--- src/rtl/crc_pkg.sv ---
// crc_pkg: FSM state type and standard generator polynomials shared by the CRC engine and its users
package crc_pkg;
  typedef enum logic [1:0] {IDLE, SHIFT, HOLD} state_t;
  localparam logic [15:0] CRC16_CCITT = 16'h1021;
  localparam logic [31:0] CRC32 = 32'h04C11DB7;
  localparam logic [7:0] CRC8 = 8'h07;
endpackage

--- src/rtl/crc_step.sv ---
// crc_step: combinational BPC-bit direct (non-augmented) LFSR advance; ports: crc in, bits in (bits[BPC-1] consumed first), crc_next out
module crc_step #(
  parameter int CRC_W = 16,
  parameter int BPC = 1,
  parameter logic [CRC_W-1:0] POLY = CRC_W'(16'h1021)
) (
  input  logic [CRC_W-1:0] crc,
  input  logic [BPC-1:0]   bits,
  output logic [CRC_W-1:0] crc_next
);
  always_comb begin
    crc_next = crc;
    for (int i = BPC - 1; i >= 0; i--)
      crc_next = {crc_next[CRC_W-2:0], 1'b0} ^ ((crc_next[CRC_W-1] ^ bits[i]) ? POLY : '0);
  end
endmodule

--- src/rtl/crc_engine.sv ---
// crc_engine: word-serial CRC generator, BPC bits per clock
//   clk_i/rst_i (sync, active-low), clear_i frame abort,
//   in_valid_i/in_ready_o/in_data_i/in_last_i word input,
//   crc_o/crc_valid_o/crc_ready_i final CRC handshake
module crc_engine
  import crc_pkg::*;
#(
  parameter int          DATA_W      = 8,
  parameter int          CRC_W       = 16,
  parameter int          BPC         = 1,
  parameter logic [31:0] POLY        = 32'h0000_1021,
  parameter logic [31:0] INIT        = 32'hFFFF_FFFF,
  parameter logic [31:0] XOR_OUT     = 32'h0,
  parameter bit          REFLECT_IN  = 1'b0,
  parameter bit          REFLECT_OUT = 1'b0
) (
  input  logic              clk_i,
  input  logic              rst_i,
  input  logic              clear_i,
  input  logic              in_valid_i,
  output logic              in_ready_o,
  input  logic [DATA_W-1:0] in_data_i,
  input  logic              in_last_i,
  output logic [CRC_W-1:0]  crc_o,
  output logic              crc_valid_o,
  input  logic              crc_ready_i
);
  localparam int STEPS = DATA_W / BPC;
  localparam int CNT_W = $clog2(STEPS + 1);
  localparam logic [CNT_W-1:0] STEPS_C = CNT_W'(STEPS);
  localparam logic [CRC_W-1:0] INIT_C = INIT[CRC_W-1:0];
  state_t state, state_d;
  logic [CRC_W-1:0] crc, crc_nxt, crc_fin;
  logic [DATA_W-1:0] word, word_in;
  logic [CNT_W-1:0] cnt;
  logic last, accept, done;
  assign in_ready_o = rst_i && state == IDLE;
  assign accept = in_ready_o && in_valid_i && !clear_i;
  assign done = state == SHIFT && cnt == CNT_W'(1);
  // words are stored pre-reflected so the shifter always consumes the MSB first
  always_comb begin
    word_in = in_data_i;
    crc_fin = crc_nxt;
    for (int i = 0; i < DATA_W; i++) word_in[i] = REFLECT_IN ? in_data_i[DATA_W-1-i] : in_data_i[i];
    for (int i = 0; i < CRC_W; i++) crc_fin[i] = REFLECT_OUT ? crc_nxt[CRC_W-1-i] : crc_nxt[i];
    crc_fin = crc_fin ^ XOR_OUT[CRC_W-1:0];
  end
  crc_step #(.CRC_W(CRC_W), .BPC(BPC), .POLY(POLY[CRC_W-1:0])) u_step (
    .crc(crc),
    .bits(word[DATA_W-1 -: BPC]),
    .crc_next(crc_nxt)
  );
  always_ff @(posedge clk_i) state <= !rst_i ? IDLE : state_d;
  always_comb begin
    state_d = state;
    case (state)
      IDLE:    state_d = accept ? SHIFT : IDLE;
      SHIFT:   state_d = done ? (last ? HOLD : IDLE) : SHIFT;
      HOLD:    state_d = crc_ready_i ? IDLE : HOLD;
      default: state_d = IDLE;
    endcase
    if (clear_i) state_d = IDLE;
  end
  always_ff @(posedge clk_i) begin
    if (!rst_i || clear_i) begin
      crc <= INIT_C;
      cnt <= '0;
      word <= '0;
      last <= 1'b0;
      crc_o <= '0;
      crc_valid_o <= 1'b0;
    end else begin
      if (accept) begin
        word <= word_in;
        last <= in_last_i;
        cnt <= STEPS_C;
      end
      if (state == SHIFT) begin
        crc <= crc_nxt;
        word <= word << BPC;
        cnt <= cnt - CNT_W'(1);
        if (done && last) begin
          crc_o <= crc_fin;
          crc_valid_o <= 1'b1;
        end
      end
      if (state == HOLD && crc_ready_i) begin
        crc <= INIT_C;
        crc_valid_o <= 1'b0;
      end
    end
  end
endmodule

--- config.mk ---
export PLATFORM = ihp-sg13g2
export DESIGN_NAME = crc_engine
export DESIGN_NICKNAME = d
export VERILOG_FILES = /design/src/rtl/crc_pkg.sv /design/src/rtl/crc_step.sv /design/src/rtl/crc_engine.sv
export SDC_FILE = /design/constraint.sdc
export NUM_CORES = 1
export LEC_CHECK = 0
export ABC_AREA = 1
export BUFFER_PORTS_ARGS = -buffer_cell sg13g2_buf_2
export CAP_MARGIN = 20
export CORE_UTILIZATION = 30
export DETAILED_ROUTE_END_ITERATION = 10
export PLACE_DENSITY = 0.44
export SKIP_LAST_GASP = 1
export SLEW_MARGIN = 10
export SYNTH_ARGS = -nofsm -noshare
export SYNTH_HDL_FRONTEND = slang
export SYNTH_SLANG_ARGS = --single-unit
--- constraint.sdc ---
create_clock -name clk_i -period 1.35 [get_ports clk_i]
set_clock_uncertainty 0.1 [all_clocks]
set_input_delay 0.135 -clock clk_i [delete_from_list [all_inputs] [get_ports clk_i]]
set_output_delay 0.135 -clock clk_i [all_outputs]
set_load 0.02 [all_outputs]
== Yosys cells after proc, flatten, opt, wreduce, memory -nomap -nowiden ==
Index checks and enable logic that the tools add are counted.
W data, S select, Z words.

* $add $sub $neg: 1
* Eq/ne operators: 3
* Multiplexer cells: 10
* Bitwise logic cells: 3
* Reduce and logical (&&, ||, !) cells: 15

{| class="wikitable"
|+ Operator list
! cell !! count
|-
| $mux W8 || 2
|-
| $xor A16 B16 Y16 || 1
|-
| $mux W13 || 1
|-
| $mux W4 || 2
|-
| $logic_and A1 B1 Y1 || 6
|-
| $mux W2 || 3
|-
| $pmux W2 S3 || 1
|-
| $reduce_or A2 Y1 || 3
|-
| $eq A4 B1 Y1 const B || 1
|-
| $sub A4 B1 Y4 const B || 1
|-
| $eq A2 B1 Y1 const B || 1
|-
| $eq A2 B2 Y1 const B || 1
|-
| $logic_not A1 Y1 || 2
|-
| $logic_not A2 Y1 || 1
|-
| $reduce_and A2 Y1 || 1
|-
| $reduce_bool A2 Y1 || 1
|-
| $logic_or A1 B1 Y1 || 1
|-
| $mux W1 || 1
|-
| $not A1 Y1 || 1
|-
| $xor A1 B1 Y1 || 1
|}

* Bits in registers: 48
* Bits of input ports: 14
* Output and inout bits: 18
* Word-level logic and storage cells: 40

== Longest topological paths before layout ==
Gate-level depths: netlist (run 1).

* Depth in word-level cells: 6
* Mapped depth: 9
* Mapped depth without buffers: 7

== Modules after synthesis ==
Synthesis (run 1) repeated with hierarchy kept, for this count alone.

* Cells, all modules: 283
* Area total of the unflattened synthesis: 4233.0 sq um

{| class="wikitable"
|+ By module, submodules not included
! module !! times used !! cells an instance !! area an instance (sq um)
|-
| crc_engine || 1 || 256 || 4035.2
|-
| crc_step || 1 || 27 || 197.8
|}

== Worst setup path after synthesis (run 1) ==
No wires, ideal clock.

* Path kind: reg-to-reg
* Start point: register state[1]
* End point: register crc_o[10]
* Data arrival time: 704 ps
* Data required time: 1121 ps
* Path slack: 417 ps
* Cell stages (with the launch flop): 10
* Path buffers: 2
* Clock period less this slack: 933 ps
* Cell sequence: dfrbpq_1 inv_2 nand2_1 buf_4 nor2_2 nand2_2 inv_2 buf_8 nor2_1 nor3_1

* Longest elaborated chain between the ends: 4

{| class="wikitable"
|+ RTL lines
! item !! line !! source
|-
| from (decl) || crc_engine.sv:32 || <nowiki>state_t state, state_d;</nowiki>
|-
| from (signal assigned) || crc_engine.sv:53 || <nowiki>always_ff @(posedge clk_i) state <= !rst_i ? IDLE : state_d;</nowiki>
|-
| $eq A2 B1 Y1 * || crc_engine.sv:39, crc_engine.sv:78 ||
|-
| $logic_and A1 B1 Y1 || crc_engine.sv:39 || <nowiki>assign done = state == SHIFT && cnt == CNT_W'(1);</nowiki>
|-
| $logic_and A1 B1 Y1 || crc_engine.sv:82 || <nowiki>if (done && last) begin</nowiki>
|-
| $reduce_and A2 Y1 (no line) * || - ||
|-
| to (signal assigned) || crc_engine.sv:83 || <nowiki>crc_o <= crc_fin;</nowiki>
|-
| to (decl) || crc_engine.sv:24 || <nowiki>output logic [CRC_W-1:0] crc_o,</nowiki>
|}

Mark *: on every way between the ends. The rest lies on a longest branch, timed or not.
A chain may end at the register's enable or synchronous reset.

== Worst setup path after layout (run 1) ==
* Start point: register state[1]
* End point: output in_ready_o

* Longest elaborated chain between the ends: 2

{| class="wikitable"
|+ RTL lines
! item !! line !! source
|-
| $logic_not A2 Y1 || crc_engine.sv:37 || <nowiki>assign in_ready_o = rst_i && state == IDLE;</nowiki>
|-
| $logic_and A1 B1 Y1 || crc_engine.sv:37 ||
|-
| to (decl) || crc_engine.sv:21 || <nowiki>output logic in_ready_o,</nowiki>
|}

Every way passes these cells.

==> reports/results.ini, run 1 <==
[routing]
drt_pass1_iterations = 4
dr_wl_metal4_um = 43
detail_route.wl_per_cell_um = 19.6
num_vias = 1765
routed_via_density = 4.85
drt_wl_total_mm = 7.13
drtIter0Drc = 74
wl_metal2_mm = 3.70
ant_nets = 0
drc = 0
dr_wl_metal3_mm = 3.39

[timing]
rsz0062_at_grt = false
period_minus_slack_ps = 1190
fin_crit_sh_pct = 88.4
setup_tns_ps = 0
worst_pin_slew_ps = 203
setup_viol = 0
fmax_mhz = 838
finalHoldViolCount = 0
drv_fanout = 0
max_slew_margin_pct = 91.9
drv_slew = 0

[clock_network]
cts_made_buffers = 9
clk_latency_ps = 230
cts_sinks = 48
clk_path_buf_depth = 2
cts_root_buf = buf_4
h-tree-depth = 3
cts_tree = built
clkTransAtPathRegs_ps = 50
ctsResizeCount = 0

[final_layout]
drive_gt1_share_pct = 14.0
area_growth_syn_to_layout_pct = 19.5
final_util_pct = 37.2
n_antenna_cell = 0
final_cell_mix = dfrbpq_1 (48), tiehi (48), nand2_1 (45)
nets = 380

[power_and_ir_drop]
power_mw = 2.52
swShare_pct = 15.0
internal_power_mw = 2.14
power.switching_uw = 378
p_clk_share_pct = 21.9
powerDensity_mw_per_mm2 = 510
pwr-share-comb_pct = 4.0
pwr-share-seq_pct = 74.1
leakage_nw = 528
vdd_drop_max_mv = 5.15

[grt]
antenna_found_initial = 0
grt_pass1_wl_mm = 12.0
grt_max_degree = 9
grt_use_total_pct = 4.62
grt_pass1_vias = 1963
overflow = 0

[synthesis]
syn_area_per_cell_sq_um = 15.6
syn_area_sq_mm = 0.00414
synthCells = 266
synth_cell_type_count = 20
ys_seq_area_share_pct = 56.8
ys_ff_latch = 48
yosys_warnings = 1
synth_flop_cell = dfrbpq_1

[status]
outcome = finished, final reports clean

[critical_path]
critical_path_required_ps = 1120
crit_type = reg2out
arrival_ps = 960
startpoint_type = register
critPathMaxFanout = 8
setup.worst_path.end_class = primary output

[floorplan]
die_height_um = 152
taps = 0
io_pins = 32
core_area_sq_mm = 0.0133
die_area_sq_mm = 0.0233
die_w_um = 152
row_count = 30
start_util_pct = 31.2

[placement]
gp_congestion = 0.455
io_buffers = 31
dp_hpwl_mm = 5.60

[flow_run]
cap_violations = 0

[min_path]
worstHoldPathType = in2reg

[flip-flops by register name, indices dropped and copies added (netlist names)]
signal and cells:
crc 16, crc_o 16, word 8, cnt 4, state 2, crc_valid_o 1
last 1
[kinds of logic after synthesis]
| kind of cell | share of synthesized area, % |
|---|---|
| compound gates | 6.35 |
| flops | 56.8 |
| other cells | 0.175 |
| xor+xnor | 1.40 |
| simple gates | 27.7 |
| buf+inv | 7.54 |
[worst max-delay path, stage by stage, from the launching register on]
cell	delay [ps]
dfrbpq_1	210
nor2_1	120
nand2_1	220
inv_1	70
buf_2	110
[final cells by class]
cell class              count  area (sq um)
flip-flops and latches     48          2350
tie cells                  48           348
multi-input cells         176          1470
inverters                  28           160
clock buffers               9           131
fillers                   904          8340
repair buffers             55           486
[path summary, 6_finish.rpt]
check,from,cells past startpoint,slack (ps),end
min reg2reg,crc_valid_o$_SDFFE_PP0P_,2,200,crc_valid_o$_SDFFE_PP0P_
max,state[1]$_SDFF_PP0_,4,160,in_ready_o
min,crc_ready_i,4,40,state[1]$_SDFF_PP0_
max reg2reg,state[1]$_SDFF_PP0_,6,230,word[7]$_SDFFE_PP0P_
[Yosys cell counts, drive strengths merged, types with 2 or more instances]
cell,instances,share of area [%]
xnor2,4,1.4
buf,13,3.7
dfrbpq,48,57
nand2,46,8.2
nor2b,8,1.8
nand3,23,5.0
nor3,22,4.8
a21oi,21,4.6
inv,28,3.9
o21ai,8,1.8
nor2,42,7.4
nand2b,2,0.44
[power groups by stage]
stage	combinational [mW]	sequential, mW	clock [mW]
floorplan	0.0649	1.89	0
global placement	0.0977	1.89	0
detailed placement	0.0978	1.89	0
CTS	0.102	1.87	0.587
global route	0.118	1.87	0.639
finish	0.101	1.87	0.553
[per-stage QoR]
step / hold slack, ps / setup WS (ps) / std cells / instance area, sq um
final: 35.2 / 157 / 364 / 4950
after CTS: 23.7 / 141 / 364 / 4950
after global placement: 193 / 267 / 353 / 4780
after global routing: 38.9 / 62.9 / 364 / 4950
after detailed placement: 188 / 225 / 353 / 4780
after floorplan: 168 / 417 / 313 / 4480
[what timing repair did]
action | 4_1_cts | 5_1_grt
endpoints found under the hold margin | 2 | 0
hold buffers | 2 | 0
setup buffers | 0 | 0
[metal layers]
metal   share of wire [%]  GRT usage (%)
Metal4               0.60         0.0392
Metal5                  0              0
Metal2                 52           11.0
Metal3                 48           7.79
No activity file was read; power rests on OpenSTA's default activity.
==> run 2: changes to the inputs <==
--- a/config.mk
+++ b/config.mk
@@ -5,12 +5,11 @@
 export SDC_FILE = /design/constraint.sdc
 export NUM_CORES = 1
 export LEC_CHECK = 0
-export ABC_AREA = 1
-export BUFFER_PORTS_ARGS = -buffer_cell sg13g2_buf_2
 export CAP_MARGIN = 20
 export CORE_UTILIZATION = 30
 export DETAILED_ROUTE_END_ITERATION = 10
-export PLACE_DENSITY = 0.44
+export DONT_BUFFER_PORTS = 1
+export PLACE_DENSITY = 0.41
 export SKIP_LAST_GASP = 1
 export SLEW_MARGIN = 10
 export SYNTH_ARGS = -nofsm -noshare
==> run 2 against run 1 <==
Non-clock buffer count shrank 24. Sequential share of layout area grew 1.5 points. Hold slack lost 17 ps. Worst setup slack lost 13 ps. Combinational power grew 44%. First-iteration DRC count grew 43%. Die area grew 0.17%. Count of clock-buffer cells in the layout is the same. Area after synthesis grew 0.22%. Total power grew 2.9%. Sequential power is essentially flat. Register-to-register slack lost 90 ps.
==> reports/results.ini, run 2 <==
[clock_network]
cts_tree = built
clk_latency_ps = 230
clkTransAtPathRegs_ps = 40
cts_root_buf = buf_4
clk_path_buf_depth = 2
h-tree-depth = 3
cts_made_buffers = 9
cts_sinks = 48

[timing]
fin_crit_sh_pct = 89.3
worst_pin_slew_ps = 301
whs_ps = 18.4
setup_tns_ps = 0
setup_viol = 0
max_slew_margin_pct = 88.0
drv_slew = 0
rsz0062_at_grt = false
finalHoldViolCount = 0
drv_fanout = 0
fmax_mhz = 829
period_minus_slack_ps = 1210
fin_ws_ps = 144

[routing]
wl_metal2_mm = 3.85
detail_route.wl_per_cell_um = 23.0
ant_nets = 0
routed_via_density = 5.24
drtIter0Drc = 106
drt_pass1_iterations = 4
dr_wl_metal3_mm = 3.28
highest_layer = Metal4
dr_wl_metal4_um = 24
drc = 0
drt_wl_total_mm = 7.16
num_vias = 1630

[grt]
grt_use_total_pct = 4.41
grt_pass1_vias = 1782
antenna_found_initial = 0
grt_pass1_wl_mm = 11.3
overflow = 0
grt_max_degree = 9

[power_and_ir_drop]
leakage_nw = 545
vdd_drop_max_mv = 3.05
powerDensity_mw_per_mm2 = 541

[min_path]
whs_endpoint = crc[15]$_SDFFE_PP1P_
hp-start = rst_i
worstHoldPathType = in2reg
min_delay_path_depth = 3

[synthesis]
synth_flop_cell = dfrbpq_1
ys_ff_latch = 48
synth_compound_area_share_pct = 11.6
syn_area_per_cell_sq_um = 17.4
yosysTopAreaCell = dfrbpq_1
synth-simple-area-share_pct = 24.1
yosysTopAreaCellShare_pct = 56.7
synthXorXnorAreaFrac_pct = 1.40
synth_common_cells = nand2_1 (54), dfrbpq_1 (48)
post-synth-top-count-cell = nand2_1
muxShareOfSynthArea_pct = 0.437
yosys_warnings = 1
syn_area_sq_mm = 0.00415
synth_comb_area_leader = simple AND/OR/NAND/NOR gates
synthCells = 239
ys_seq_area_share_pct = 56.7
synth_cell_type_count = 29
synth.area.top_cells = dfrbpq_1 (57%), nand2_1 (9.4%), a21oi_1 (3.5%)

[placement]
placedInstanceArea_sq_mm = 0.00448
io_buffers = 0
place_ws_ps = 167
gp_congestion = 0.468
dp_hpwl_mm = 5.38
post-place-cells = 291

[critical_path]
reg2reg_slack_ps = 140
critPathMaxFanout = 7
critical-path-max-stage-delay_ps = 290
setup.worst_path.end_class = register
critical_path_required_ps = 1350
rr_startpoint = cnt[0]$_SDFFE_PP0P_
arrival_ps = 1210
r2r_cells = 5
timing.rr.end = crc_o[0]$_SDFFE_PP0P_
crit_slowest_cell = and4_1
critical_path.cell_chain = nor2b_1 > and4_1 > buf_4 > nor2_1 > nor3_1
crit_type = reg2reg
startpoint_type = register

[final_layout]
n_antenna_cell = 0
reg_top3 = crc: 16 flops, crc_o: 16 flops, word: 8 flops
finalInstanceArea_sq_mm = 0.00480
multiInputGateArea_sq_mm = 0.00157
fin_cells = 311
final_common_cell = nand2_1
area_growth_syn_to_layout_pct = 15.6
register_area_sq_mm = 0.00235
final_cell_mix = nand2_1 (54), dfrbpq_1 (48), tiehi (48)
nets = 327
fill_cells = 874
drive_gt1_share_pct = 11.9

[floorplan]
io_pins = 32
start_util_pct = 31.2
core_area_sq_mm = 0.0133
die_height_um = 153
die_area_sq_mm = 0.0233
row_count = 30
taps = 0
die_w_um = 153

[flow_run]
cap_violations = 0

[status]
outcome = finished, final reports clean

run 2: changes by cell type after synthesis, moves of 4 or more:
cell	previous run	this run
nand3_1	23	16
nand2b_1	2	10
a21oi_2	0	10
inv_1	24	3
nor2b_1	7	2
inv_2	4	0
nand2_2	1	9
nand2_1	45	54
o21ai_1	8	16
a21oi_1	21	16
nor2_1	41	16
nor3_1	22	8
run 2: final cells by class:
type	instances	area share [%]
Inverter	3	0.341
Multi-Input combinational cell	172	32.7
Clock buffer	9	2.72
Sequential cell	48	49.0
Tie cell	48	7.26
Timing Repair Buffer	31	7.98
run 2: worst max path at each step:
stage | startpoint | to | slack, ps | depth (start not counted)
2_1_floorplan | state[0]$_SDFF_PP0_ | crc_o[10]$_SDFFE_PP0P_ | 260 | 8
3_3_place_gp | state[0]$_SDFF_PP0_ | cnt[3]$_SDFFE_PP0P_ | 170 | 5
3_5_place_dp | cnt[0]$_SDFFE_PP0P_ | crc_o[0]$_SDFFE_PP0P_ | 170 | 5
4_1_cts | state[0]$_SDFF_PP0_ | in_ready_o | 50 | 3
5_1_grt | state[0]$_SDFF_PP0_ | cnt[3]$_SDFFE_PP0P_ | 40 | 5
6_report | cnt[0]$_SDFFE_PP0P_ | crc_o[0]$_SDFFE_PP0P_ | 140 | 5
run 2: cells by family (layout without fill, tap and decap cells):
family / count (synthesis) / after routing
xor+xnor: 4 / 4
other cells: 1 / 48
mux: 1 / 1
buf+inv: 18 / 43
compound gates: 46 / 46
simple gates: 121 / 121
flops: 48 / 48
run 2: what timing repair did:
| action | in CTS | in global routing |
|---|---|---|
| setup buffers | 0 | 0 |
| gates resized for setup | 0 | 1 |
| hold buffers | 11 | 0 |
| endpoints found under the hold margin | 14 | 0 |
| setup endpoints to repair | 0 | 1 |
run 2: layer usage:
| metal | up-vias | GRT usage, % |
|---|---|---|
| Metal1 | 929 | - |
| Metal2 | 695 | 10.8 |
| Metal3 | 6 | 7.23 |
| Metal4 | 0 | 0 |
| Metal5 | - | 0 |
run 2: report_power, final:
group          internal [mW]  switching (mW)  total (mW)
sequential              1.89          0.0127        1.90
combinational         0.0606          0.0845       0.145
clock                  0.245           0.304       0.549
run 2: critical path, delay by kind of cell, from the launching register on:
| family | cells | cell delay, ps |
|---|---|---|
| simple gates | 4 | 580 |
| buf+inv | 1 | 170 |
| flops | 1 | 220 |
run 2: metrics by stage:
| stage | power, mW | utilization (%) |
|---|---|---|
| global placement | 2.05 | 33.7 |
| finish | 2.60 | 36.1 |
| detailed placement | 2.05 | 33.7 |
| CTS | 2.63 | 36.1 |
| floorplan | 2.02 | - |
| global route | 2.70 | 36.1 |
==> run 3: changes to the inputs <==
--- a/config.mk
+++ b/config.mk
@@ -7,9 +7,11 @@
 export LEC_CHECK = 0
 export CAP_MARGIN = 20
 export CORE_UTILIZATION = 30
+export CTS_CLUSTER_SIZE = 7
 export DETAILED_ROUTE_END_ITERATION = 10
 export DONT_BUFFER_PORTS = 1
 export PLACE_DENSITY = 0.41
+export SETUP_SLACK_MARGIN = 0.5
 export SKIP_LAST_GASP = 1
 export SLEW_MARGIN = 10
 export SYNTH_ARGS = -nofsm -noshare
==> constraint.sdc (replaced) <==
create_clock -name clk_i -period 1.35 [get_ports clk_i]
set_clock_uncertainty 0.1 [all_clocks]
set_input_delay 0 -clock clk_i [delete_from_list [all_inputs] [get_ports clk_i]]
set_output_delay 0 -clock clk_i [all_outputs]
set_load 0.02 [all_outputs]
==> run 3 against run 2 <==
Die area stayed put. Cell count is 9.6% higher. Total power is 3.0% higher. Largest cell class unchanged. Clock power is 1% higher. Largest power group unchanged. The run now ends with hold timing unresolved. Global-route usage is 0.36 points higher. Routed wire length is 8.7% higher. Sequential power hardly changed. First-iteration DRC count is 41% lower.
==> reports/results.ini, run 3 (synthesized netlist as in run 2, its figures left out) <==
[status]
outcome = finished, violations left
violations = hold timing

[grt]
grt_pass1_vias = 1914
antenna_found_initial = 0
overflow = 0
grt_use_total_pct = 4.77
grt_max_degree = 9
grt_pass1_wl_mm = 12.3

[power_and_ir_drop]
powerDensity_mw_per_mm2 = 473
leakage_nw = 508
power_mw = 2.67
vdd_drop_max_mv = 6.04

[critical_path]
critPathMaxFanout = 8
startpoint_type = register
critical_path_required_ps = 1360
arrival_ps = 1060
setup.worst_path.end_class = register
reg2reg_slack_ps = 300
crit_type = reg2reg

[clock_network]
cts_root_buf = buf_4
cts_tree = built
clk_latency_ps = 230
cts_sinks = 48
cts_made_buffers = 9
clk_path_buf_depth = 2
h-tree-depth = 3
clkTransAtPathRegs_ps = 50
holdBufCountCts = 13

[routing]
drt_wl_total_mm = 7.78
drc = 0
routed_via_density = 5.13
drt_pass1_iterations = 4
num_vias = 1751
drtIter0Drc = 63
detail_route.wl_per_cell_um = 22.8
ant_nets = 0

[timing]
finalHoldViolCount = 7
fin_crit_sh_pct = 77.8
period_minus_slack_ps = 1050
whs_ps = -49.3
setup_viol = 0
rsz0062_at_grt = true
fmax_mhz = 952
drv_slew = 0
drv_fanout = 0
worst_pin_slew_ps = 301
max_slew_margin_pct = 88.0
setup_tns_ps = 0

[final_layout]
area_growth_syn_to_layout_pct = 36.3
multiInputGateArea_sq_mm = 0.00178
final_cell_mix = nand2_2 (50), tiehi (48), dfrbpq_1 (44)
nets = 357
final_common_cell = nand2_2
drive_gt1_share_pct = 36.4
reg_top3 = crc: 16 flops, crc_o: 16 flops, word: 8 flops
fin_cells = 341
fill_cells = 824
n_antenna_cell = 0
register_area_sq_mm = 0.00236

[floorplan]
die_area_sq_mm = 0.0233
row_count = 30
io_pins = 32
start_util_pct = 31.2
taps = 0
die_height_um = 153
core_area_sq_mm = 0.0133
die_w_um = 153

[min_path]
worstHoldPathType = in2reg

[placement]
gp_congestion = 0.453
dp_hpwl_mm = 5.44
post-place-cells = 293
io_buffers = 0

[flow_run]
cap_violations = 0

==> run 3: cell types whose count changed in the layout (fill, tap and decap cells not counted), moves of 3 or more <==
cell,delta
a21oi_1,-3
buf_16,+3
a21oi_2,+3
dfrbpq_2,+4
nor2_1,-5
nand2_1,-41
buf_2,+6
buf_8,+16
dfrbpq_1,-4
nand2_2,+41
nor2_2,+5
==> run 3: cell type report <==
| class | count | area share, % |
|---|---|---|
| multi-input cells | 172 | 31.5 |
| flip-flops and latches | 48 | 41.7 |
| clock buffers | 9 | 2.31 |
| tie cells | 48 | 6.16 |
| inverters | 3 | 0.385 |
| repair buffers | 61 | 17.9 |
==> run 3: final timing paths <==
kind | start | endpoint | depth (start not counted)
min reg2reg | crc[7]$_SDFFE_PP1P_ | crc_o[8]$_SDFFE_PP0P_ | 2
max reg2reg | state[0]$_SDFF_PP0_ | crc_o[10]$_SDFFE_PP0P_ | 6
max | state[0]$_SDFF_PP0_ | crc_o[10]$_SDFFE_PP0P_ | 6
min | rst_i | word[3]$_SDFFE_PP0P_ | 4
==> run 3: repair_timing <==
item | in CTS | in global routing
gates resized for setup | 77 | 44
pin swaps | 22 | 20
setup endpoints to repair | 49 | 49
cloned | 0 | 0
endpoints found under the hold margin | 32 | 7
setup buffers | 19 | 7
==> run 3: routing by layer <==
layer / part of all wire (%) / track usage, % / wire, um
Metal5: 0 / 0 / 0
Metal4: 1.2 / 0 / 97
Metal3: 42 / 7.57 / 3290
Metal2: 56 / 12.0 / 4390
==> run 3: metrics by stage <==
step	instance area, sq um	hold slack [ps]	setup WS [ps]	utilization [%]
floorplan	4570	5.25	275	-
global placement	4450	10.8	113	33.5
detailed placement	4450	14.0	125	33.5
CTS	5340	-69.9	284	40.2
global route	5660	-50.1	227	42.6
finish	5660	-49.3	299	42.6
==> run 3: critical path, cell delays in order (launching register included) <==
cell,delay (ps)
dfrbpq_2,210
nor2b_2,130
nand4_1,170
buf_2,130
buf_8,90
nand2_2,40
a21oi_2,50
==> run 3: power by group <==
| part | switching (mW) | internal (mW) |
|---|---|---|
| Combinational | 0.102 | 0.111 |
| Clock | 0.310 | 0.245 |
| Sequential | 0.0155 | 1.89 |
